Note: the PDK is modified. The flow below ran on IHP SG13G2 with a modified .lib file, in which the cells' delays, pin capacitances and power were randomly rescaled. The results are therefore not those of the original IHP SG13G2. The other PDK files (.lef, .gds, wire RC) are unchanged.

### src/rtl/alarm_bank_m_pkg.sv
// alarm_bank_m_pkg -- shared types and constants for the alarm bank.
//   COUNTER_W / COUNTER_MAX : default timestamp width and last valid timestamp
//   COUNTER_T / FLAG_T      : timestamp and single-bit flag types
//   chan_state_e            : per-channel alarm FSM state
package alarm_bank_m_pkg;

   localparam int COUNTER_W   = 17;
   localparam int COUNTER_MAX = 86399;

   typedef logic [COUNTER_W-1:0] COUNTER_T;
   typedef logic                 FLAG_T;

   typedef enum logic [1:0] {
      ST_DISABLED = 2'd0,
      ST_ARMED    = 2'd1,
      ST_RINGING  = 2'd2,
      ST_SNOOZED  = 2'd3
   } chan_state_e;

endpackage

### src/rtl/alarm_bank_m_chan.sv
// alarm_chan_m -- one alarm channel: DISABLED/ARMED/RINGING/SNOOZED FSM.
//   clock, reset_n        : clock, async active-low reset
//   tick, counter_state   : once-per-second strobe and current timestamp
//   cfg_ld, cfg_time/en   : validated configuration load for this channel
//   dismiss, snooze       : level inputs, sampled every cycle
//   ringing/snoozed       : decoded from the state register
//   missed                : sticky, set when ringing times out
module alarm_chan_m
   import alarm_bank_m_pkg::*;
#(
   parameter int CW           = COUNTER_W,
   parameter int SNOOZE_SEC   = 540,
   parameter int RING_TIMEOUT = 3600
) (
   input  logic          clock,
   input  logic          reset_n,
   input  logic          tick,
   input  logic [CW-1:0] counter_state,
   input  logic          cfg_ld,
   input  logic [CW-1:0] cfg_time,
   input  logic          cfg_en,
   input  logic          dismiss,
   input  logic          snooze,
   output logic          ringing,
   output logic          snoozed,
   output logic          missed
);

   localparam int RW = $clog2(RING_TIMEOUT + 1);
   localparam int SW = $clog2(SNOOZE_SEC + 1);
   localparam logic [RW-1:0] RING_LAST = RW'(RING_TIMEOUT - 1);
   localparam logic [SW-1:0] SNZ_LOAD  = SW'(SNOOZE_SEC);

   chan_state_e   r_state,  w_state;
   logic [CW-1:0] r_time,   w_time;
   logic [RW-1:0] r_ring,   w_ring;
   logic [SW-1:0] r_snz,    w_snz;
   logic          r_missed, w_missed;

   always_ff @(posedge clock or negedge reset_n) begin
      if (!reset_n) begin
         r_state  <= ST_DISABLED;
         r_time   <= '0;
         r_ring   <= '0;
         r_snz    <= '0;
         r_missed <= 1'b0;
      end else begin
         r_state  <= w_state;
         r_time   <= w_time;
         r_ring   <= w_ring;
         r_snz    <= w_snz;
         r_missed <= w_missed;
      end
   end

   // Priority: cfg load, dismiss, snooze, tick event.
   always_comb begin
      w_state  = r_state;
      w_time   = r_time;
      w_ring   = r_ring;
      w_snz    = r_snz;
      w_missed = r_missed;
      if (cfg_ld) begin
         w_time   = cfg_time;
         w_missed = 1'b0;
         w_state  = cfg_en ? ST_ARMED : ST_DISABLED;
         w_ring   = '0;
         w_snz    = '0;
      end else begin
         case (r_state)
            ST_ARMED: begin
               if (tick && (counter_state == r_time)) begin
                  w_state = ST_RINGING;
                  w_ring  = '0;
               end
            end
            ST_RINGING: begin
               if (dismiss) begin
                  w_state = ST_ARMED;
               end else if (snooze) begin
                  w_state = ST_SNOOZED;
                  w_snz   = SNZ_LOAD;
               end else if (tick) begin
                  // Count reaches RING_TIMEOUT-1 after that many ticks; the next one times out.
                  if (r_ring >= RING_LAST) begin
                     w_state  = ST_ARMED;
                     w_missed = 1'b1;
                     w_ring   = '0;
                  end else begin
                     w_ring = r_ring + RW'(1);
                  end
               end
            end
            ST_SNOOZED: begin
               if (dismiss) begin
                  w_state = ST_ARMED;
                  w_snz   = '0;
               end else if (tick) begin
                  if (r_snz <= SW'(1)) begin
                     w_state = ST_RINGING;
                     w_ring  = '0;
                     w_snz   = '0;
                  end else begin
                     w_snz = r_snz - SW'(1);
                  end
               end
            end
            default: ;
         endcase
      end
   end

   assign ringing = (r_state == ST_RINGING);
   assign snoozed = (r_state == ST_SNOOZED);
   assign missed  = r_missed;

endmodule

### src/rtl/alarm_bank_m.sv
// alarm_bank_m -- bank of CHANNELS independent alarm channels.
//   clock, reset_n          : clock, async active-low reset
//   tick, counter_state     : once-per-second strobe and current timestamp
//   cfg_wr/ch/time/en       : configuration write; rejected if time or channel out of range
//   dismiss, snooze         : per-channel level inputs
//   ringing, snoozed, missed: per-channel status
//   alarm_any               : OR of ringing
//   cfg_err                 : one-cycle pulse after a rejected cfg_wr
module alarm_bank_m
   import alarm_bank_m_pkg::*;
#(
   parameter int CHANNELS     = 4,
   parameter int COUNTER_MAX  = alarm_bank_m_pkg::COUNTER_MAX,
   parameter int CW           = COUNTER_W,
   parameter int SNOOZE_SEC   = 540,
   parameter int RING_TIMEOUT = 3600,
   localparam int CHW         = (CHANNELS > 1) ? $clog2(CHANNELS) : 1
) (
   input  logic                clock,
   input  logic                reset_n,
   input  logic                tick,
   input  logic [CW-1:0]       counter_state,
   input  logic                cfg_wr,
   input  logic [CHW-1:0]      cfg_ch,
   input  logic [CW-1:0]       cfg_time,
   input  logic                cfg_en,
   input  logic [CHANNELS-1:0] dismiss,
   input  logic [CHANNELS-1:0] snooze,
   output logic [CHANNELS-1:0] ringing,
   output logic [CHANNELS-1:0] snoozed,
   output logic [CHANNELS-1:0] missed,
   output logic                alarm_any,
   output logic                cfg_err
);

   localparam logic [CW-1:0] MAX_C = CW'(COUNTER_MAX);

   logic  w_cfg_ok;
   FLAG_T r_cfg_err;

   assign w_cfg_ok = (cfg_time <= MAX_C) && (int'(cfg_ch) < CHANNELS);

   always_ff @(posedge clock or negedge reset_n) begin
      if (!reset_n) r_cfg_err <= 1'b0;
      else          r_cfg_err <= cfg_wr && !w_cfg_ok;
   end

   assign cfg_err   = r_cfg_err;
   assign alarm_any = |ringing;

   for (genvar gi = 0; gi < CHANNELS; gi++) begin : g_chan
      logic w_ld;
      assign w_ld = cfg_wr && w_cfg_ok && (int'(cfg_ch) == gi);

      alarm_chan_m #(
         .CW           (CW),
         .SNOOZE_SEC   (SNOOZE_SEC),
         .RING_TIMEOUT (RING_TIMEOUT)
      ) u_chan (
         .clock         (clock),
         .reset_n       (reset_n),
         .tick          (tick),
         .counter_state (counter_state),
         .cfg_ld        (w_ld),
         .cfg_time      (cfg_time),
         .cfg_en        (cfg_en),
         .dismiss       (dismiss[gi]),
         .snooze        (snooze[gi]),
         .ringing       (ringing[gi]),
         .snoozed       (snoozed[gi]),
         .missed        (missed[gi])
      );
   end

endmodule

### config.mk
export PLATFORM = ihp-sg13g2
export DESIGN_NAME = alarm_bank_m
export DESIGN_NICKNAME = d
export VERILOG_FILES = /design/src/rtl/alarm_bank_m_pkg.sv /design/src/rtl/alarm_bank_m_chan.sv /design/src/rtl/alarm_bank_m.sv
export SDC_FILE = /design/constraint.sdc
export NUM_CORES = 1
export LEC_CHECK = 0
export ABC_AREA = 1
export BUFFER_PORTS_ARGS = -buffer_cell sg13g2_buf_2
export CAP_MARGIN = 40
export CORE_ASPECT_RATIO = 0.9
export CORE_UTILIZATION = 25
export DETAILED_ROUTE_END_ITERATION = 10
export LIB_FILES = /design/modified/sg13g2_stdcell_typ_1p20V_25C.lib
export PLACE_DENSITY = 0.42
export SYNTH_ARGS = -nofsm -noshare
export SYNTH_HDL_FRONTEND = slang
export SYNTH_HIERARCHICAL = 1
export SYNTH_SLANG_ARGS = --single-unit
### constraint.sdc
create_clock -name clock -period 1.9 [get_ports clock]
set_input_delay 0.285 -clock clock [delete_from_list [all_inputs] [get_ports clock]]
set_output_delay 0.285 -clock clock [all_outputs]
set_load 0.005 [all_outputs]
### ihp-sg13g2_excerpts/config.mk
# From ihp-sg13g2/config.mk (excerpt)
# The design's config.mk overrides what is set with ?=.
export DONT_USE_CELLS += \
sg13g2_lgcp_1 \
sg13g2_sighold \
sg13g2_slgcp_1 \
sg13g2_dfrbp_2
export IO_PLACER_V ?= Metal2
export IO_PLACER_H ?= Metal3
export CORE_MARGIN ?= 17.5
export PLACE_DENSITY ?= 0.65
export MIN_ROUTING_LAYER    ?= Metal2
export MAX_ROUTING_LAYER    ?= Metal5
### ihp-sg13g2_excerpts/tech.lef
# From ihp-sg13g2/lef/sg13g2_tech.lef (excerpt)
LAYER Metal2
  TYPE ROUTING ;
  DIRECTION VERTICAL ;
  PITCH 0.48 ;
  WIDTH 0.20 ;
END Metal2
LAYER Metal3
  TYPE ROUTING ;
  DIRECTION HORIZONTAL ;
  PITCH 0.42 ;
  WIDTH 0.20 ;
END Metal3
LAYER Metal4
  TYPE ROUTING ;
  DIRECTION VERTICAL ;
  PITCH 0.48 ;
  WIDTH 0.20 ;
END Metal4
LAYER Metal5
  TYPE ROUTING ;
  DIRECTION HORIZONTAL ;
  PITCH 0.42 ;
  WIDTH 0.20 ;
END Metal5
# From ihp-sg13g2/lef/sg13g2_stdcell.lef (excerpt)
SITE CoreSite
  CLASS CORE ;
  SIZE 0.48 BY 3.78 ;
END CoreSite
### ihp-sg13g2_excerpts/setRC.tcl
# From ihp-sg13g2/setRC.tcl (excerpt)
# kohm/um and pF/um, for estimates until the routed wires are extracted.
set_layer_rc -layer Metal2 -resistance 2.53519E-03 -capacitance 1.69121E-04
set_layer_rc -layer Metal3 -resistance 1.54329E-03 -capacitance 1.82832E-04
set_layer_rc -layer Metal4 -resistance 6.31424E-04 -capacitance 1.66454E-04
set_layer_rc -layer Metal5 -resistance 6.84051E-04 -capacitance 8.57431E-05
set_wire_rc -signal -resistance 2.07259E-03 -capacitance 1.73072E-04
set_wire_rc -clock -resistance 2.48603E-03 -capacitance 1.44812E-04
### ihp-sg13g2_excerpts/modified/cells.lib
/* Modified .lib (not the original IHP SG13G2 values) */
/* An excerpt, not the whole library; the values are the modified ones that the flow read. It holds,
   for a selection of cell families, the type with the most total area after synthesis of run 1. It
   also covers part of the worst setup path after synthesis of run 1. Delay tables are given for
   some arcs of that path, cut to the rows and columns near its slews and loads. Where several
   tables fit an arc's edges, the slowest sets its delay; tables that set no delay on this path are
   left out. The other tables are samples, cut to their first index points. Other cells, attributes
   and tables are omitted. */
/* /design/modified/sg13g2_stdcell_typ_1p20V_25C.lib (modified) */
library (sg13g2_stdcell_typ_1p20V_25C) {
  delay_model : table_lookup;
  capacitive_load_unit (1,pf);
  leakage_power_unit : "1pW";
  time_unit : "1ns";
  voltage_unit : "1V";
  nom_voltage : 1.2;
  power_lut_template (POWER_7x7ds1) {
    variable_1 : input_transition_time;
    variable_2 : total_output_net_capacitance;
  }
  lu_table_template (TIMING_DELAY_7x7ds1) {
    variable_1 : input_net_transition;
    variable_2 : total_output_net_capacitance;
  }
  power_lut_template (passive_POWER_7x1ds1) {
    variable_1 : input_transition_time;
  }
  cell (sg13g2_a21oi_1) {
    area : 9.072;
    cell_leakage_power : 88.1473;
    pin (Y) {
      direction : "output";
      function : "!((A1*A2)+B1)";
    }
    pin (A1) {
      direction : "input";
      capacitance : 0.0039181;
    }
    pin (A2) {
      direction : "input";
      capacitance : 0.00396434;
    }
    pin (B1) {
      direction : "input";
      capacitance : 0.00374178;
    }
  }
  cell (sg13g2_a22oi_1) {
    area : 10.8486;
    pin (Y) {
      direction : "output";
      function : "!((A1*A2)+(B1*B2))";
      timing () {
        related_pin : "B2";
        timing_sense : negative_unate;
        timing_type : combinational;
        when : "(A1 * !A2)";
        cell_rise (TIMING_DELAY_7x7ds1) {
          index_1 ("0.0186, 0.0966, 0.174");
          index_2 ("0.001, 0.0234");
          values ( \
            "0.0698938, 0.259248", \
            "0.109707, 0.309814", \
            "0.134992, 0.358028" \
          );
        }
      }
    }
    pin (A1) {
      direction : "input";
      capacitance : 0.00403469;
    }
    pin (A2) {
      direction : "input";
      capacitance : 0.0040244;
    }
    pin (B1) {
      direction : "input";
      capacitance : 0.00394923;
    }
    pin (B2) {
      direction : "input";
      capacitance : 0.00392001;
    }
  }
  cell (sg13g2_and2_1) {
    area : 9.072;
    cell_leakage_power : 90.8226;
    pin (X) {
      direction : "output";
      function : "(A*B)";
      timing () {
        related_pin : "A";
        timing_sense : positive_unate;
        timing_type : combinational;
        cell_rise (TIMING_DELAY_7x7ds1) {
          index_1 ("0.0186, 0.0966");
          index_2 ("0.001, 0.0234, 0.039");
          values ( \
            "0.0596677, 0.121574, 0.160907", \
            "0.0886385, 0.151421, 0.190685" \
          );
        }
      }
    }
    pin (A) {
      direction : "input";
      capacitance : 0.00269511;
    }
    pin (B) {
      direction : "input";
      capacitance : 0.00268829;
    }
  }
  cell (sg13g2_buf_4) {
    area : 14.5152;
    cell_leakage_power : 134.942;
    pin (X) {
      direction : "output";
      function : "A";
      timing () {
        related_pin : "A";
        timing_sense : positive_unate;
        timing_type : combinational;
        cell_fall (TIMING_DELAY_7x7ds1) {
          index_1 ("0.0186, 0.0966");
          index_2 ("0.001, 0.0936");
          values ( \
            "0.0593224, 0.120314", \
            "0.0948528, 0.156802" \
          );
        }
      }
    }
    pin (A) {
      direction : "input";
      capacitance : 0.00407237;
    }
  }
  cell (sg13g2_dfrbpq_1) {
    area : 48.9888;
    cell_leakage_power : 290.994;
    pin (Q) {
      direction : "output";
      function : "IQ";
      timing () {
        related_pin : "CLK";
        timing_sense : non_unate;
        timing_type : rising_edge;
        cell_rise (TIMING_DELAY_7x7ds1) {
          index_1 ("0.0186, 0.0966");
          index_2 ("0.001, 0.0234, 0.039");
          values ( \
            "0.209458, 0.296885, 0.354928", \
            "0.259803, 0.348001, 0.4062" \
          );
        }
      }
    }
    pin (CLK) {
      direction : "input";
      capacitance : 0.0026312;
      internal_power () {
        rise_power (passive_POWER_7x1ds1) {
          index_1 ("0.0186, 0.0966");
          values ( \
            "0.012041, 0.0116199" \
          );
        }
      }
    }
    pin (D) {
      direction : "input";
      capacitance : 0.00134864;
    }
    pin (RESET_B) {
      direction : "input";
      capacitance : 0.00483233;
    }
    ff (IQ,IQN) {
      clear : "RESET_B'";
      clocked_on : "CLK";
      next_state : "D";
    }
  }
  cell (sg13g2_inv_1) {
    area : 5.4432;
    cell_leakage_power : 32.1316;
    pin (Y) {
      direction : "output";
      function : "!(A)";
      timing () {
        related_pin : "A";
        timing_sense : negative_unate;
        timing_type : combinational;
        cell_fall (TIMING_DELAY_7x7ds1) {
          index_1 ("0.0966, 0.174, 0.3294");
          index_2 ("0.001, 0.0234");
          values ( \
            "0.0420653, 0.124921", \
            "0.0534312, 0.161009", \
            "0.0678062, 0.21501" \
          );
        }
      }
    }
    pin (A) {
      direction : "input";
      capacitance : 0.00367034;
    }
  }
  cell (sg13g2_mux2_1) {
    area : 18.144;
    cell_leakage_power : 118.243;
    pin (X) {
      direction : "output";
      function : "(!S*A0)+(S*A1)";
      timing () {
        related_pin : "A0";
        timing_sense : positive_unate;
        timing_type : combinational;
        cell_rise (TIMING_DELAY_7x7ds1) {
          index_1 ("0.0186, 0.0966");
          index_2 ("0.001, 0.0234");
          values ( \
            "0.109645, 0.207655", \
            "0.158932, 0.257404" \
          );
        }
      }
    }
    pin (A0) {
      direction : "input";
      capacitance : 0.00364252;
    }
    pin (A1) {
      direction : "input";
      capacitance : 0.00377884;
    }
    pin (S) {
      direction : "input";
      capacitance : 0.00661591;
    }
  }
  cell (sg13g2_nand2_1) {
    area : 7.2576;
    cell_leakage_power : 30.8733;
    pin (Y) {
      direction : "output";
      function : "!(A*B)";
    }
    pin (A) {
      direction : "input";
      capacitance : 0.0032611;
    }
    pin (B) {
      direction : "input";
      capacitance : 0.00336528;
    }
  }
  cell (sg13g2_nand2_2) {
    area : 10.8864;
    pin (Y) {
      direction : "output";
      function : "!(A*B)";
      timing () {
        related_pin : "A";
        timing_sense : negative_unate;
        timing_type : combinational;
        cell_fall (TIMING_DELAY_7x7ds1) {
          index_1 ("0.0186, 0.0966");
          index_2 ("0.001, 0.0468, 0.078");
          values ( \
            "0.0333108, 0.154184, 0.233982", \
            "0.058397, 0.203862, 0.284629" \
          );
        }
      }
    }
    pin (A) {
      direction : "input";
      capacitance : 0.00631853;
    }
    pin (B) {
      direction : "input";
      capacitance : 0.00645584;
    }
  }
  cell (sg13g2_nor2_1) {
    area : 7.2576;
    cell_leakage_power : 53.071;
    pin (Y) {
      direction : "output";
      function : "!(A+B)";
      internal_power () {
        related_pin : "B";
        rise_power (POWER_7x7ds1) {
          index_1 ("0.0186, 0.0966, 0.174");
          index_2 ("0.001, 0.0234");
          values ( \
            "0.00279114, 0.00331319", \
            "0.0026869, 0.0029967", \
            "0.00287945, 0.00296906" \
          );
        }
      }
    }
    pin (A) {
      direction : "input";
      capacitance : 0.00334475;
    }
    pin (B) {
      direction : "input";
      capacitance : 0.00321097;
    }
  }
  cell (sg13g2_nor3_1) {
    area : 9.072;
    pin (Y) {
      direction : "output";
      function : "!(A+B+C)";
      timing () {
        related_pin : "A";
        timing_sense : negative_unate;
        timing_type : combinational;
        cell_rise (TIMING_DELAY_7x7ds1) {
          index_1 ("0.0186, 0.0966, 0.174");
          index_2 ("0.001, 0.0234");
          values ( \
            "0.0683223, 0.245286", \
            "0.0910826, 0.269656", \
            "0.104905, 0.288968" \
          );
        }
      }
    }
    pin (A) {
      direction : "input";
      capacitance : 0.00331208;
    }
    pin (B) {
      direction : "input";
      capacitance : 0.00332449;
    }
    pin (C) {
      direction : "input";
      capacitance : 0.00318864;
    }
  }
  cell (sg13g2_o21ai_1) {
    area : 9.072;
    cell_leakage_power : 82.316;
    pin (Y) {
      direction : "output";
      function : "!((A1+A2)*B1)";
      timing () {
        related_pin : "B1";
        timing_sense : negative_unate;
        timing_type : combinational;
        when : "(!A1 * A2)";
        cell_rise (TIMING_DELAY_7x7ds1) {
          index_1 ("0.0966, 0.174");
          index_2 ("0.001, 0.0234");
          values ( \
            "0.0444929, 0.131058", \
            "0.0556359, 0.163271" \
          );
        }
        cell_fall (TIMING_DELAY_7x7ds1) {
          index_1 ("0.0186, 0.0966, 0.174, 0.3294");
          index_2 ("0.001, 0.0234, 0.039");
          values ( \
            "0.0271739, 0.111625, 0.16882", \
            "0.0456736, 0.146765, 0.204821", \
            "0.0554973, 0.176806, 0.238799", \
            "0.0680659, 0.223128, 0.295725" \
          );
        }
      }
      internal_power () {
        related_pin : "B1";
        rise_power (POWER_7x7ds1) {
          index_1 ("0.0186, 0.0966, 0.174");
          index_2 ("0.001, 0.0234, 0.039");
          values ( \
            "0.00220946, 0.00287948, 0.00286953", \
            "0.00200937, 0.00257155, 0.00262239", \
            "0.00220282, 0.00238282, 0.00256072" \
          );
        }
      }
    }
    pin (A1) {
      direction : "input";
      capacitance : 0.00323669;
    }
    pin (A2) {
      direction : "input";
      capacitance : 0.00320698;
    }
    pin (B1) {
      direction : "input";
      capacitance : 0.00308124;
    }
  }
  cell (sg13g2_or4_1) {
    area : 14.5152;
    cell_leakage_power : 65.7778;
    pin (X) {
      direction : "output";
      function : "(A+B+C+D)";
      timing () {
        related_pin : "A";
        timing_sense : positive_unate;
        timing_type : combinational;
        cell_rise (TIMING_DELAY_7x7ds1) {
          index_1 ("0.0186, 0.0966, 0.174");
          index_2 ("0.001, 0.0234");
          values ( \
            "0.075656, 0.153654", \
            "0.123906, 0.201732", \
            "0.157247, 0.236457" \
          );
        }
      }
    }
    pin (A) {
      direction : "input";
      capacitance : 0.00302778;
    }
    pin (B) {
      direction : "input";
      capacitance : 0.00292167;
    }
    pin (C) {
      direction : "input";
      capacitance : 0.00288334;
    }
    pin (D) {
      direction : "input";
      capacitance : 0.00278728;
    }
  }
  cell (sg13g2_xnor2_1) {
    area : 14.5152;
    cell_leakage_power : 146.075;
    pin (Y) {
      direction : "output";
      function : "!(A^B)";
      timing () {
        related_pin : "A";
        timing_sense : non_unate;
        timing_type : combinational;
        cell_rise (TIMING_DELAY_7x7ds1) {
          index_1 ("0.0186, 0.0966, 0.174");
          index_2 ("0.001, 0.0234");
          values ( \
            "0.041885, 0.14354", \
            "0.0630921, 0.168309", \
            "0.0762663, 0.189703" \
          );
        }
      }
    }
    pin (A) {
      direction : "input";
      capacitance : 0.00730833;
    }
    pin (B) {
      direction : "input";
      capacitance : 0.0066148;
    }
  }
}
Results with the modified .lib:
# [Word level (Yosys, flattened, before mapping)]
# Index checks and enable logic that the tools add are counted.
[totals] wordCells=295 reg_bits=169 in_bits=49
[classes] n_reduce_logical=49 add_sub_neg=8 order_cmp=9 n_eq_ne=75 n_mux=133
[op_table] operator="$mux 12" count=36
[op_table] operator="$mux 10" count=24
[op_table] operator="$pmux 12 s3" count=4
[op_table] operator="$ne 3x2->1 const B" count=28
[op_table] operator="$pmux 10 s2" count=4
[op_table] operator="$mux 2" count=36
[op_table] operator="$eq 17x17->1" count=4
[op_table] operator="$add 12x1->12 const B" count=4
[op_table] operator="$ge 12x12->1 const B" count=4
[op_table] operator="$le 10x1->1 const B" count=4
[op_table] operator="$ne 5x4->1 const B" count=8
[op_table] operator="$sub 10x1->10 const B" count=4
[op_table] operator="$ne 4x3->1 const B" count=8
[op_table] operator="$reduce_and 8->1" count=4
[op_table] operator="$mux 1" count=25
[op_table] operator="$pmux 2 s3" count=4
[op_table] operator="$reduce_and 6->1" count=4
[op_table] operator="$reduce_bool 2->1" count=12
[op_table] operator="$eq 2x2->1 const B" count=10
[op_table] operator="$reduce_and 5->1" count=4
[op_table] operator="$le 17x17->1 const B" count=1
[op_table] operator="$ne 2x1->1 const B" count=8
[op_table] operator="$reduce_and 4->1" count=4
[op_table] operator="$reduce_bool 4->1" count=4
[op_table] operator="7 further kinds" count=26

# [Logic depth before layout (Yosys ltp)]
# Gate-level depths: netlist of run 1.
[logic_depth] depth_word=7 depth_mapped=20

# [Hierarchy]
# The synthesis of run 1 kept the hierarchy.
[modules_own_cells] mod="alarm_chan_m (g_chan[0].u_chan ...)" area_each_um2=4612.2 instances=2 cells_each=331
[modules_own_cells] mod="alarm_chan_m (g_chan[2].u_chan)" area_each_um2=4445.2 instances=1 cells_each=321
[modules_own_cells] mod="alarm_chan_m (g_chan[3].u_chan)" area_each_um2=4439.8 instances=1 cells_each=307
[modules_own_cells] mod="alarm_bank_m" area_each_um2=254.0 instances=1 cells_each=22

# [Worst setup path after synthesis of run 1]
# No wires, ideal clock.
[synth_timing] path_type="input to register" startpoint="in cfg_time[9]" endpoint="reg g_chan[0].u_chan.r_ring[2]" cell_stages=19 path_slack_ps=161 n_path_buf=2 setup_time_ps=154 t_required_ps=1746 arrival_time_ps=1585 path_cell_list="nor2_2 > nand2_2 > nor2b_2 > nor2b_2 > nor2b_2 > nor2b_2 > nor2b_2 > nor2b_2 > nor4_1 > inv_1 > o21ai_1 > inv_1 > a22oi_1 > o21ai_1 > buf_2 > buf_4 > nor3_1 > nor2_1 > inv_1"
[synth_via] elab_chain_len=5 elab_cells_between_ends=13
[synth_lines] item="from (decl)" line_no="alarm_bank_m.sv:25" source="input logic [CW-1:0] cfg_time,"
[synth_lines] item="$le 17x17->1 (*)" line_no="alarm_bank_m.sv:41" source="assign w_cfg_ok = (cfg_time <= MAX_C) && (int'(cfg_ch) < CHANNELS);"
[synth_lines] item="$logic_and 1x1->1 (*) (2 in a row)" line_no="alarm_bank_m.sv:53" source="assign w_ld = cfg_wr && w_cfg_ok && (int'(cfg_ch) == gi);"
[synth_lines] item="named net g_chan[0].w_ld" line_no="alarm_bank_m.sv:52" source="logic w_ld;"
[synth_lines] item="$ne 3x2->1 (no source line) (tied with other cells)"
[synth_lines] item="$reduce_and 8->1 (no source line)"
[synth_lines] item="to (signal assigned)" line_no="alarm_bank_m_chan.sv:50" source="r_ring <= w_ring;"
[synth_lines] item="to (decl)" line_no="alarm_bank_m_chan.sv:36" source="logic [RW-1:0] r_ring, w_ring;"
# The timed path passes the listed nets; every way through them passes the cells marked *.
# A chain may end at the register's enable or synchronous reset.

# [Worst setup path in the final report of run 1]
[layout_timing] startpoint="in cfg_time[7]" endpoint="reg g_chan[2].u_chan.r_snz[8]"
[layout_via] elab_chain_len=5 elab_cells_between_ends=9
[layout_lines] item="$le 17x17->1 (*)" line_no="alarm_bank_m.sv:41"
[layout_lines] item="$logic_and 1x1->1 (*) (2 in a row)" line_no="alarm_bank_m.sv:53"
[layout_lines] item="named net g_chan[2].w_ld" line_no="alarm_bank_m.sv:52"
[layout_lines] item="$ne 4x3->1 (no source line) (tied with other cells)"
[layout_lines] item="$reduce_and 4->1 (no source line)"
[layout_lines] item="to (signal assigned)" line_no="alarm_bank_m_chan.sv:51" source="r_snz <= w_snz;"
[layout_lines] item="to (decl)" line_no="alarm_bank_m_chan.sv:37" source="logic [SW-1:0] r_snz, w_snz;"
# Marks and branches as above.

# [Use of the excerpt's cells after synthesis of run 1]
[synth_cell_usage] lib_cell="dfrbpq_1" count=169 total_area_um2=8279.1
[synth_cell_usage] lib_cell="nor2_1" count=250 total_area_um2=1814.4
[synth_cell_usage] lib_cell="o21ai_1" count=117 total_area_um2=1061.4
[synth_cell_usage] lib_cell="nand2_1" count=141 total_area_um2=1023.3
[synth_cell_usage] lib_cell="inv_1" count=179 total_area_um2=974.3
[synth_cell_usage] lib_cell="mux2_1" count=41 total_area_um2=743.9
[synth_cell_usage] lib_cell="xnor2_1" count=48 total_area_um2=696.7
[synth_cell_usage] lib_cell="nor3_1" count=52 total_area_um2=471.7
[synth_cell_usage] lib_cell="a21oi_1" count=34 total_area_um2=308.4
[synth_cell_usage] lib_cell="buf_4" count=12 total_area_um2=174.2
[synth_cell_usage] lib_cell="nand2_2" count=16 total_area_um2=174.2
[synth_cell_usage] lib_cell="and2_1" count=9 total_area_um2=81.6
[synth_cell_usage] lib_cell="a22oi_1" count=5 total_area_um2=54.2
[synth_cell_usage] lib_cell="or4_1" count=1 total_area_um2=14.5
[synth_cell_usage] lib_cell="types not in the excerpt (17)" count=238 total_area_um2=2491.2
[synth_cell_usage] lib_cell="total" count=1312 total_area_um2=18363.4

# [Cell delays on the worst setup path before layout of run 1]
# No wires, ideal clock.
[synth_launch] path_type="input to register" port_arrival_ns=0.2850
[synth_arcs] lib_cell="nor2_2" arc="A -> Y" edges="fall -> rise" input_transition_ns=0.0000 output_load_pF=0.0064 arc_delay_ns=0.0441 t_out_ns=0.3291
[synth_arcs] lib_cell="nand2_2" arc="A -> Y" edges="rise -> fall" input_transition_ns=0.0376 output_load_pF=0.0061 arc_delay_ns=0.0534 t_out_ns=0.3826
[synth_arcs] lib_cell="nor2b_2" arc="A -> Y" edges="fall -> rise" input_transition_ns=0.0409 output_load_pF=0.0064 arc_delay_ns=0.0474 t_out_ns=0.4299
[synth_arcs] lib_cell="nor2b_2" arc="A -> Y" edges="rise -> fall" input_transition_ns=0.0430 output_load_pF=0.0061 arc_delay_ns=0.0296 t_out_ns=0.4595
[synth_arcs] lib_cell="nor2b_2" arc="A -> Y" edges="fall -> rise" input_transition_ns=0.0240 output_load_pF=0.0064 arc_delay_ns=0.0430 t_out_ns=0.5025
[synth_arcs] lib_cell="nor2b_2" arc="A -> Y" edges="rise -> fall" input_transition_ns=0.0404 output_load_pF=0.0061 arc_delay_ns=0.0289 t_out_ns=0.5314
[synth_arcs] lib_cell="nor2b_2" arc="A -> Y" edges="fall -> rise" input_transition_ns=0.0240 output_load_pF=0.0064 arc_delay_ns=0.0430 t_out_ns=0.5744
[synth_arcs] lib_cell="nor2b_2" arc="A -> Y" edges="rise -> fall" input_transition_ns=0.0404 output_load_pF=0.0148 arc_delay_ns=0.0397 t_out_ns=0.6141
[synth_arcs] lib_cell="nor4_1" arc="D -> Y" edges="fall -> rise" input_transition_ns=0.0356 output_load_pF=0.0133 arc_delay_ns=0.1999 t_out_ns=0.8140
[synth_arcs] lib_cell="inv_1" arc="A -> Y" edges="rise -> fall" input_transition_ns=0.2489 output_load_pF=0.0157 arc_delay_ns=0.1434 t_out_ns=0.9574
[synth_arcs] lib_cell="o21ai_1" arc="B1 -> Y" edges="fall -> rise" input_transition_ns=0.1039 output_load_pF=0.0073 arc_delay_ns=0.0703 t_out_ns=1.0277
[synth_arcs] lib_cell="inv_1" arc="A -> Y" edges="rise -> fall" input_transition_ns=0.0970 output_load_pF=0.0038 arc_delay_ns=0.0526 t_out_ns=1.0803
[synth_arcs] lib_cell="a22oi_1" arc="B2 -> Y" edges="fall -> rise" input_transition_ns=0.0352 output_load_pF=0.0032 arc_delay_ns=0.0969 t_out_ns=1.1773
[synth_arcs] lib_cell="o21ai_1" arc="B1 -> Y" edges="rise -> fall" input_transition_ns=0.1074 output_load_pF=0.0028 arc_delay_ns=0.0556 t_out_ns=1.2328
[synth_arcs] lib_cell="buf_2" arc="A -> X" edges="fall -> fall" input_transition_ns=0.0404 output_load_pF=0.0206 arc_delay_ns=0.0928 t_out_ns=1.3257
[synth_arcs] lib_cell="buf_4" arc="A -> X" edges="fall -> fall" input_transition_ns=0.0425 output_load_pF=0.0360 arc_delay_ns=0.0934 t_out_ns=1.4190
[synth_arcs] lib_cell="nor3_1" arc="A -> Y" edges="fall -> rise" input_transition_ns=0.0403 output_load_pF=0.0033 arc_delay_ns=0.0930 t_out_ns=1.5120
[synth_arcs] lib_cell="nor2_1" arc="A -> Y" edges="rise -> fall" input_transition_ns=0.0775 output_load_pF=0.0036 arc_delay_ns=0.0470 t_out_ns=1.5590
[synth_arcs] lib_cell="inv_1" arc="A -> Y" edges="fall -> rise" input_transition_ns=0.0300 output_load_pF=0.0013 arc_delay_ns=0.0259 t_out_ns=1.5848
[synth_path_end] arrival_time_ns=1.5848 t_required_ns=1.7462 path_slack_ns=0.1614

Results with the modified .lib:
==> flow_summary.toml, run 1 <==
[floorplanning]
io_pins = 63
core_sq_um = 72200
die_x_um = 321
fp.dieArea_sq_um = 93700
die_y_um = 292
nWellTaps = 0
initial_core_util = 0.254
placementRows = 67

[power]
p_sw_frac = 0.248
vdd_drop_max_v = 0.00979
p_seq_frac = 0.436
fin_total_pwr_mw = 15.7
p_per_area_nw_per_um2 = 700
p_comb_frac = 0.229
p_switching_mw = 3.90
total_leakage_power_nw = 1440
p_int_mw = 11.8
power_frac_clock = 0.335

[layout]
design_area_sq_um = 22400
drive_above_1_share = 0.161
utilization = 0.311
area_growth_pct = 22.1
nets = 1615
n_antenna_cell = 0
layout.cells.non_filler = 1573

[worst_setup_path]
crit_arrival_ns = 1.84
crit_type = "in -> reg"
r2r_end = "g_chan[1].u_chan/r_ring[7]$_DFFE_PN0P_"
cp_slowest_cell = "nand3_1"
cp_max_fo = 8
cpMostUsedCell = "nor2b_2"
path_cells = "buf_2 > nand2_1 > nor2b_2 > nor2b_2 > nor2b_2 > nor2b_2 > nor2b_2 > nor2b_2 > buf_1 > nor4_1 > buf_2 > nor2_1 > nand3_1 > nand3_1 > buf_4 > buf_2 > buf_4 > o21ai_1 > o21ai_1"
critPathRequiredTime_ns = 2.00
cp.depth = 19
worst-path-buf-inv = 6
crit_end = "g_chan[2].u_chan/r_snz[8]$_DFFE_PN0P_"
cp-startpoint = "cfg_time[7]"
rrSetupSlack_ns = 0.35
start_kind = "input pin"
cp_top_family = "simple AND/OR/NAND/NOR gates"
critPathMaxStageDelay_ns = 0.15
reg2regPathDepth = 12
end_kind = "flop"
r2r-start = "g_chan[1].u_chan/r_state[0]$_DFFE_PN0P_"

[routing]
wl_um = 39300
drt_iter0_markers = 305
vias = 8694
vias_per_cell = 5.53
metal4_length_um = 365
wl_metal3_um = 19100
ant_nets = 0
drcViolationCount = 0
drt_first_pass_iters = 4
post_drt_wl_per_cell_um = 25.0
wl_metal2_um = 19900

[timing]
max_slew_margin = 0.880
drv_fanout = 1
final_hold_viol_count = 0
fin_skew_ns = 0.0318
finalSetupViolCount = 0
fmax_mhz = 575
fin_setup_tns_ns = 0
timing.final.crit_share = 0.916
fin_ws_ns = 0.160
period_needed_ns = 1.74
tightest_slew_ns = 0.301
drv_slew = 0
holdWs_ns = 0.194
grt_setup_unrepaired = "yes"

[placed_design]
port_buffers = 62
gp_congestion = 0.463
dp.cells = 1512
place_area_sq_um = 20100
dp_worst_setup_slack_ns = -0.186
hpwl_um = 31200

[worst_hold_path]
hold_path.class = "in -> reg"

[clock_tree]
cts_inserted_buffers = 49
cts-root-buf = "buf_16"
htreeDepth = 5
clk_latency_ns = 0.30
cts_tree = "built"
path_clk_slew_ns = 0.02
cts_buffer_depth = 3
cts.sinks = 169

[global_route]
grtUsagemetal4 = 0
grt_max_degree = 17
use_metal2 = 0.127
grt-busiest-layer = "Metal2"
grt_overflow = 0
grt_antenna_before_repair = 0
grt_pass1_wl_um = 61900
grt.total_usage = 0.0568
use_metal3 = 0.102
grt_pass1_vias = 9495

[synth]
synth.area.top_cells = "dfrbpq_1, nor2_1, o21ai_1, nand2_1, inv_1"
yosysTopAreaCell = "dfrbpq_1"
syn_inst = 1312
ys_warn_count = 7
yosysUniqueCellTypes = 31
synth_largest_type_area_fraction = 0.451
syn-num-nets = 1361
synth_area_sq_um = 18400
synthTopCellsByCount = "nor2_1, inv_1, dfrbpq_1"
avgSynthCellArea_sq_um = 14.0
yosysSeqAreaShare = 0.451
ys.flop_type = "dfrbpq_1"
yosysMostFrequentCell = "nor2_1"
ys_ff_latch = 169

[flow_run]
maxCapViolCount = 0

[run_status]
violations = "max-fanout violations"
outcome = "complete, but fails checks"
-- worst register-to-register path, stage delays in order (launching register included) --
cell and delay, ns:
dfrbpq_1 0.27, nand2_1 0.11, nor2_1 0.08, nand2_1 0.14, nor2_1 0.08, nand2_1 0.14
nor3_2 0.18, nor2_2 0.09, nor2_2 0.06, buf_1 0.11, nor2_1 0.04, nor2_1 0.06
inv_1 0.03
-- worst min-delay path by stage --
| stage | to | cells after the start | from | slack [ns] |
|---|---|---|---|---|
| 6_report | g_chan[1].u_chan/r_time[6]$_DFFE_PN0P_ | 3 | cfg_time[6] | 0.19 |
| 5_1_grt | g_chan[2].u_chan/r_time[1]$_DFFE_PN0P_ | 3 | cfg_time[1] | 0.09 |
| 3_5_place_dp | g_chan[2].u_chan/r_ring[11]$_DFFE_PN0P_ | 2 | g_chan[2].u_chan/r_ring[11]$_DFFE_PN0P_ | 0.36 |
| 2_1_floorplan | g_chan[3].u_chan/r_snz[9]$_DFFE_PN0P_ | 2 | g_chan[3].u_chan/r_snz[9]$_DFFE_PN0P_ | 0.34 |
| 3_3_place_gp | g_chan[2].u_chan/r_ring[11]$_DFFE_PN0P_ | 2 | g_chan[2].u_chan/r_ring[11]$_DFFE_PN0P_ | 0.35 |
| 4_1_cts | g_chan[2].u_chan/r_time[5]$_DFFE_PN0P_ | 3 | cfg_time[5] | 0.16 |
-- routing by layer --
| metal | part of all wire | vias to the layer above |
|---|---|---|
| Metal1 | - | 4790 |
| Metal2 | 0.51 | 3860 |
| Metal3 | 0.49 | 42 |
| Metal4 | 0.0093 | 2 |
| Metal5 | 0.00015 | - |
-- area by class of cell --
class                      instances  area (sq um)
clock buffer                      58          2300
multi-input combinational        922          8720
sequential                       169          8280
fill                            4896         49800
inverter                         193          1080
timing repair buffer             231          2040
-- power by group through the flow --
stage	clock network, mW	registers [mW]	logic, mW
final	5.26	6.84	3.60
after global routing	5.52	6.91	4.07
after CTS	5.34	6.84	3.63
after detailed placement	0	6.87	3.62
after global placement	0	6.87	3.62
after floorplan	0	6.77	2.42
-- cells by family after synthesis --
family,count (synthesis),synth area share
and+or+nand+nor,662,0.305
AOI/OAI and AO/OA,156,0.0776
buffers and inverters,221,0.0761
xor gates and xnor gates,63,0.0498
muxes,41,0.0405
DFF,169,0.451
-- state kept, by name, summed over array words and instances (netlist names) --
name and flops:
g_chan.u_chan/r_time 68, cfg_err 1, g_chan.u_chan/missed 4, g_chan.u_chan/r_ring 48
g_chan.u_chan/r_state 8, g_chan.u_chan/r_snz 40
-- cell usage in the layout (no fill, tap or decap) --
| cell | count |
|---|---|
| buf_1 | 117 |
| o21ai_1 | 117 |
| nor3_2 | 15 |
| inv_4 | 1 |
| nor2b_2 | 8 |
| nand3b_1 | 4 |
| nand4_1 | 2 |
| nor4_2 | 7 |
| dfrbpq_1 | 169 |
| mux2_1 | 41 |
| nor3_1 | 50 |
| xor2_1 | 15 |
| buf_2 | 97 |
| nand3_1 | 31 |
| and3_1 | 1 |
| a21oi_1 | 34 |
| buf_16 | 49 |
| buf_8 | 2 |
| nand2b_1 | 18 |
| xnor2_1 | 48 |
| nor4_1 | 12 |
| nor2b_1 | 75 |
| and2_1 | 9 |
| nand2_1 | 141 |
| inv_2 | 13 |
| buf_4 | 24 |
| inv_1 | 179 |
| nor2_1 | 250 |
| a22oi_1 | 5 |
| nor2_2 | 22 |
| nand2_2 | 16 |
| or4_1 | 1 |
-- repair_timing --
action,4_1_cts,5_1_grt
setup buffers,0,3
hold buffers,0,0
resized for setup,0,4
setup endpoints to repair,0,18
endpoints found under the hold margin,0,0
(Power assumes the default switching activity.)
==> inputs of run 2 (changes only) <==
Settings changed: CELL_PAD_IN_SITES_DETAIL_PLACEMENT set to 1, CELL_PAD_IN_SITES_GLOBAL_PLACEMENT set to 2, PLACE_DENSITY 0.42 to 0.57.
Results with the modified .lib:
==> run 2 against run 1 <==
  * The run still ends with max-fanout violations unresolved
  * Cell area is 1.0% higher
  * Sequential power barely moved
  * Register-to-register slack got worse by 0.11 ns
  * Global-route usage grew 0.48 points
  * Die area unchanged
  * Total power increased by 1.4%
  * Worst setup slack worse by 0.098 ns
  * Critical path depth rose by 5
  * Final cell count is 1.1% higher
  * Clock-buffer cell count is the same
  * Sequential share of layout area decreased by 0.37 points
==> flow_summary.toml, run 2 (same netlist as run 1, synthesis figures left out) <==
[global_route]
grt-busiest-layer = "Metal2"
grt_max_degree = 17
use_metal2 = 0.141
grt.total_usage = 0.0617
grtUsagemetal4 = 0
grt_overflow = 0
grt_pass1_wl_um = 67000
grt_antenna_before_repair = 0
grt_pass1_vias = 9900
use_metal3 = 0.109

[layout]
final_cell_mix = "nor2_1, inv_1, dfrbpq_1"
nets = 1633
top_register = "g_chan.u_chan/r_time"
final_common_cell = "nor2_1"
reg_top3 = "g_chan.u_chan/r_time: 68 flops, g_chan.u_chan/r_ring: 48 flops, g_chan.u_chan/r_snz: 40 flops"
area_growth_pct = 23.4
largest_reg_flops = 68
drive_above_1_share = 0.164
n_antenna_cell = 0

[worst_setup_path]
start_kind = "input pin"
reg2regPathDepth = 12
crit_arrival_ns = 1.95
end_kind = "flop"
crit_type = "in -> reg"
critPathRequiredTime_ns = 2.01
cp_max_fo = 7

[timing]
tightest_slew_ns = 0.293
fmax_mhz = 544
grt_setup_unrepaired = "yes"
drv_fanout = 1
drv_slew = 0
period_needed_ns = 1.84
max_slew_margin = 0.883
fin_skew_ns = 0.00729
finalSetupViolCount = 0
holdWs_ns = 0.216
timing.final.crit_share = 0.967
fin_setup_tns_ns = 0
final_hold_viol_count = 0

[routing]
metal4_length_um = 235
wl_um = 43300
wl_metal3_um = 20600
drcViolationCount = 0
drt_iter0_markers = 308
drt_first_pass_iters = 4
ant_nets = 0
vias = 8944
vias_per_cell = 5.62
post_drt_wl_per_cell_um = 27.2
wl_metal2_um = 22300

[run_status]
outcome = "complete, but fails checks"
violations = "max-fanout violations"

[clock_tree]
htreeDepth = 5
cts_buffer_depth = 3
clk_latency_ns = 0.29
cts.sinks = 169
cts-root-buf = "buf_16"
cts_inserted_buffers = 49
path_clk_slew_ns = 0.02
cts_tree = "built"

[worst_hold_path]
whs_path_depth = 3
hold_path.class = "in -> reg"

[placed_design]
hpwl_um = 34200
port_buffers = 62
gp_congestion = 0.464

[flow_run]
maxCapViolCount = 0

[floorplanning]
io_pins = 63
die_y_um = 292
nWellTaps = 0
die_x_um = 321
core_sq_um = 72200
placementRows = 67
fp.dieArea_sq_um = 93700
initial_core_util = 0.254

[power]
total_leakage_power_nw = 1380
p_per_area_nw_per_um2 = 702
vdd_drop_max_v = 0.00767
-- run 2: changes by cell type in the layout (fill, tap and decap cells not counted), sizes merged --
cell  delta
buf     +18
-- run 2: report_power, final --
part / total (mW) / switching (mW) / internal, mW
logic: 3.75 / 2.08 / 1.67
clock network: 5.31 / 1.52 / 3.79
registers: 6.85 / 0.434 / 6.41
-- run 2: worst paths after layout --
check	end	slack, ns	startpoint
setup reg to reg	g_chan[2].u_chan/r_ring[5]$_DFFE_PN0P_	0.24	g_chan[2].u_chan/r_state[0]$_DFFE_PN0P_
hold reg to reg	g_chan[2].u_chan/r_ring[11]$_DFFE_PN0P_	0.37	g_chan[2].u_chan/r_ring[11]$_DFFE_PN0P_
setup / recovery	g_chan[3].u_chan/r_state[0]$_DFFE_PN0P_	0.06	cfg_time[11]
hold / removal	g_chan[2].u_chan/r_time[5]$_DFFE_PN0P_	0.22	cfg_time[5]
min in group asynchronous	g_chan[1].u_chan/r_snz[5]$_DFFE_PN0P_	0.34	reset_n
max in group asynchronous	g_chan[0].u_chan/r_snz[3]$_DFFE_PN0P_	0.86	reset_n
-- run 2: routing by layer --
layer   share of wire  vias up
Metal5         0.0034        -
Metal2           0.52     4046
Metal4         0.0054        4
Metal1              -     4835
Metal3           0.48       59
-- run 2: worst max-delay path: stages --
cell      delay, ns
buf_2          0.06
inv_1          0.08
nand2_2        0.09
nor2b_2        0.05
nor2b_2        0.04
nor2b_2        0.05
nor2b_2        0.04
nor2b_2        0.05
nor2b_2        0.05
nor4_1         0.12
buf_2          0.16
buf_1          0.09
buf_1          0.06
buf_1          0.06
buf_1          0.06
buf_1          0.07
buf_1          0.07
buf_1          0.06
buf_1          0.07
buf_1          0.07
a21oi_1        0.08
nand2b_1       0.07
nand2_1        0.07
o21ai_1        0.04
-- run 2: timing repair --
action                                  in CTS  in global routing
hold buffers                                 0                  0
setup buffers                                0                 12
gates resized for setup                      0                 11
endpoints found under the setup margin       0                 41
-- run 2: through the flow --
stage | area [sq um] | setup slack (ns) | cells | power (mW) | utilization
3_5_place_dp | 20200 | -0.279 | 1521 | 10.6 | 0.280
4_1_cts | 22500 | 0.0788 | 1579 | 16.0 | 0.312
3_3_place_gp | 20200 | -0.311 | 1520 | 10.6 | 0.280
2_1_floorplan | 18400 | 0.161 | 1312 | 9.19 | -
5_1_grt | 22700 | -0.107 | 1591 | 16.7 | 0.314
6_report | 22700 | 0.0619 | 1591 | 15.9 | 0.314
-- run 2: final cells by class --
type	count	area, sq um
Clock buffer	58	2300
Fill cell	5272	49600
Inverter	193	1080
Multi-Input combinational cell	922	8740
Sequential cell	169	8280
Timing Repair Buffer	249	2260
==> inputs of run 3 (changes only) <==
Settings changed: CORE_UTILIZATION 25 to 40, PLACE_DENSITY 0.57 to 0.85.
Results with the modified .lib:
==> run 3 against run 2 <==
  * Worst hold slack worse by 0.098 ns
  * Worst setup slack improved by 0.17 ns
  * The flow still finishes with violations (max-fanout violations)
  * Routed wire length decreased by 10%
  * Clock power decreased by 29%
  * Flip-flop and latch count unchanged
  * Via count is 1.9% lower
  * Register-to-register slack gained 0.06 ns
==> flow_summary.toml, run 3 (same netlist as run 1, synthesis figures left out) <==
[clock_tree]
clk_latency_ns = 0.38
cts_inserted_buffers = 49
cts_buffer_depth = 3
ctsResizeCount = 0
path_clk_slew_ns = 0.02
cts_setup_buffers = 0
hold_buffers = 0
cts.sinks = 169
htreeDepth = 5
cts_tree = "built"
cts-root-buf = "buf_8"

[placed_design]
gp_congestion = 0.497
port_buffers = 62
hpwl_um = 30700
dp.cells = 1498

[timing]
fmax_mhz = 599
grt_setup_unrepaired = "no"
period_needed_ns = 1.67
tightest_slew_ns = 0.294
timing.final.crit_share = 0.879
max_slew_margin = 0.883
fin_skew_ns = 0.0197
fin_setup_tns_ns = 0
finalSetupViolCount = 0
drv_slew = 0
final_hold_viol_count = 0
drv_fanout = 1

[layout]
reg_top3 = "g_chan.u_chan/r_time: 68 flops, g_chan.u_chan/r_ring: 48 flops, g_chan.u_chan/r_snz: 40 flops"
utilization = 0.477
final_common_cell = "nor2_1"
fillers = 3213
drive_above_1_share = 0.155
nets = 1598
top_register = "g_chan.u_chan/r_time"
n_antenna_cell = 0
layout.cells.non_filler = 1556
largest_reg_flops = 68
area_growth_pct = 17.1
final_cell_mix = "nor2_1, inv_1, dfrbpq_1"

[global_route]
grt_antenna_before_repair = 0
grt_pass1_wl_um = 63400
grt_overflow = 0
grt.total_usage = 0.0847
grt_pass1_vias = 9755
grt_max_degree = 17

[worst_setup_path]
cp_max_fo = 7
critPathRequiredTime_ns = 2.10
crit_type = "in -> reg"
start_kind = "input pin"
crit_arrival_ns = 1.87
end_kind = "flop"

[routing]
vias = 8777
drcViolationCount = 0
vias_per_cell = 5.64
post_drt_wl_per_cell_um = 25.0
drt_first_pass_iters = 4
wl_um = 38900
drt_iter0_markers = 319
ant_nets = 0

[run_status]
outcome = "complete, but fails checks"
violations = "max-fanout violations"

[floorplanning]
io_pins = 63
initial_core_util = 0.407
nWellTaps = 0
core_sq_um = 45100
die_y_um = 238
placementRows = 53
fp.dieArea_sq_um = 62200
die_x_um = 261

[power]
p_int_mw = 10.5
fin_total_pwr_mw = 14.2
power_frac_clock = 0.268
p_per_area_nw_per_um2 = 659
p_switching_mw = 3.67
p_comb_frac = 0.249
p_seq_frac = 0.483
vdd_drop_max_v = 0.00604
p_sw_frac = 0.259
total_leakage_power_nw = 659

[worst_hold_path]
hold_path.class = "in -> reg"

[flow_run]
maxCapViolCount = 0
run 3: layout make-up:
type | instances | area, sq um | share of cell area
Inverter | 193 | 1080 | 0.0502
Sequential cell | 169 | 8280 | 0.385
Clock buffer | 58 | 1590 | 0.0738
Timing Repair Buffer | 214 | 1870 | 0.0869
Multi-Input combinational cell | 922 | 8690 | 0.404
run 3: path summary, 6_finish.rpt:
check | from | endpoint | slack, ns | cells past startpoint
min in group asynchronous | reset_n | g_chan[1].u_chan/r_time[14]$_DFFE_PN0P_ | 0.28 | 1
min | cfg_wr | cfg_err$_DFF_PN0_ | 0.12 | 2
min reg2reg | g_chan[3].u_chan/r_snz[9]$_DFFE_PN0P_ | g_chan[3].u_chan/r_snz[9]$_DFFE_PN0P_ | 0.37 | 2
max in group asynchronous | reset_n | g_chan[2].u_chan/r_ring[0]$_DFFE_PN0P_ | 1.00 | 4
max | cfg_time[8] | g_chan[3].u_chan/r_snz[3]$_DFFE_PN0P_ | 0.23 | 19
max reg2reg | g_chan[2].u_chan/r_state[0]$_DFFE_PN0P_ | g_chan[2].u_chan/r_ring[9]$_DFFE_PN0P_ | 0.30 | 11
run 3: power groups by stage:
stage | logic [mW] | registers [mW] | clock network, mW
finish | 3.52 | 6.85 | 3.79
global route | 3.98 | 6.92 | 4.01
CTS | 3.56 | 6.85 | 3.84
detailed placement | 3.53 | 6.89 | 0
global placement | 3.44 | 6.87 | 0
floorplan | 2.42 | 6.77 | 0
run 3: routing by layer:
layer	up-vias	wire length (um)	GRT usage
Metal4	0	222	0
Metal3	41	17800	0.140
Metal1	4749	-	-
Metal2	3987	20900	0.205
Metal5	-	0	0
run 3: worst max-delay path, cell delays in order:
cell and delay [ns]:
buf_2 0.06, nand2_1 0.10, nor2b_2 0.10, nor2b_2 0.07, nor2b_2 0.04, nor2b_2 0.06, nor2b_2 0.03, nor2b_2 0.08
nor4_1 0.06, buf_2 0.12, nor3_1 0.23, o21ai_1 0.08, nand3_1 0.06, buf_2 0.11, inv_1 0.07, nand2_1 0.07
inv_1 0.08, a21oi_1 0.12, o21ai_1 0.05
run 3: through the flow:
| step | hold slack, ns | cell area, sq um | worst slack [ns] |
|---|---|---|---|
| after floorplan | 0.341 | 18400 | 0.161 |
| after global placement | 0.360 | 19900 | -0.115 |
| after detailed placement | 0.361 | 19900 | -0.147 |
| after CTS | 0.0885 | 21500 | 0.240 |
| after global routing | 0.0872 | 21500 | 0.0639 |
| final | 0.118 | 21500 | 0.230 |
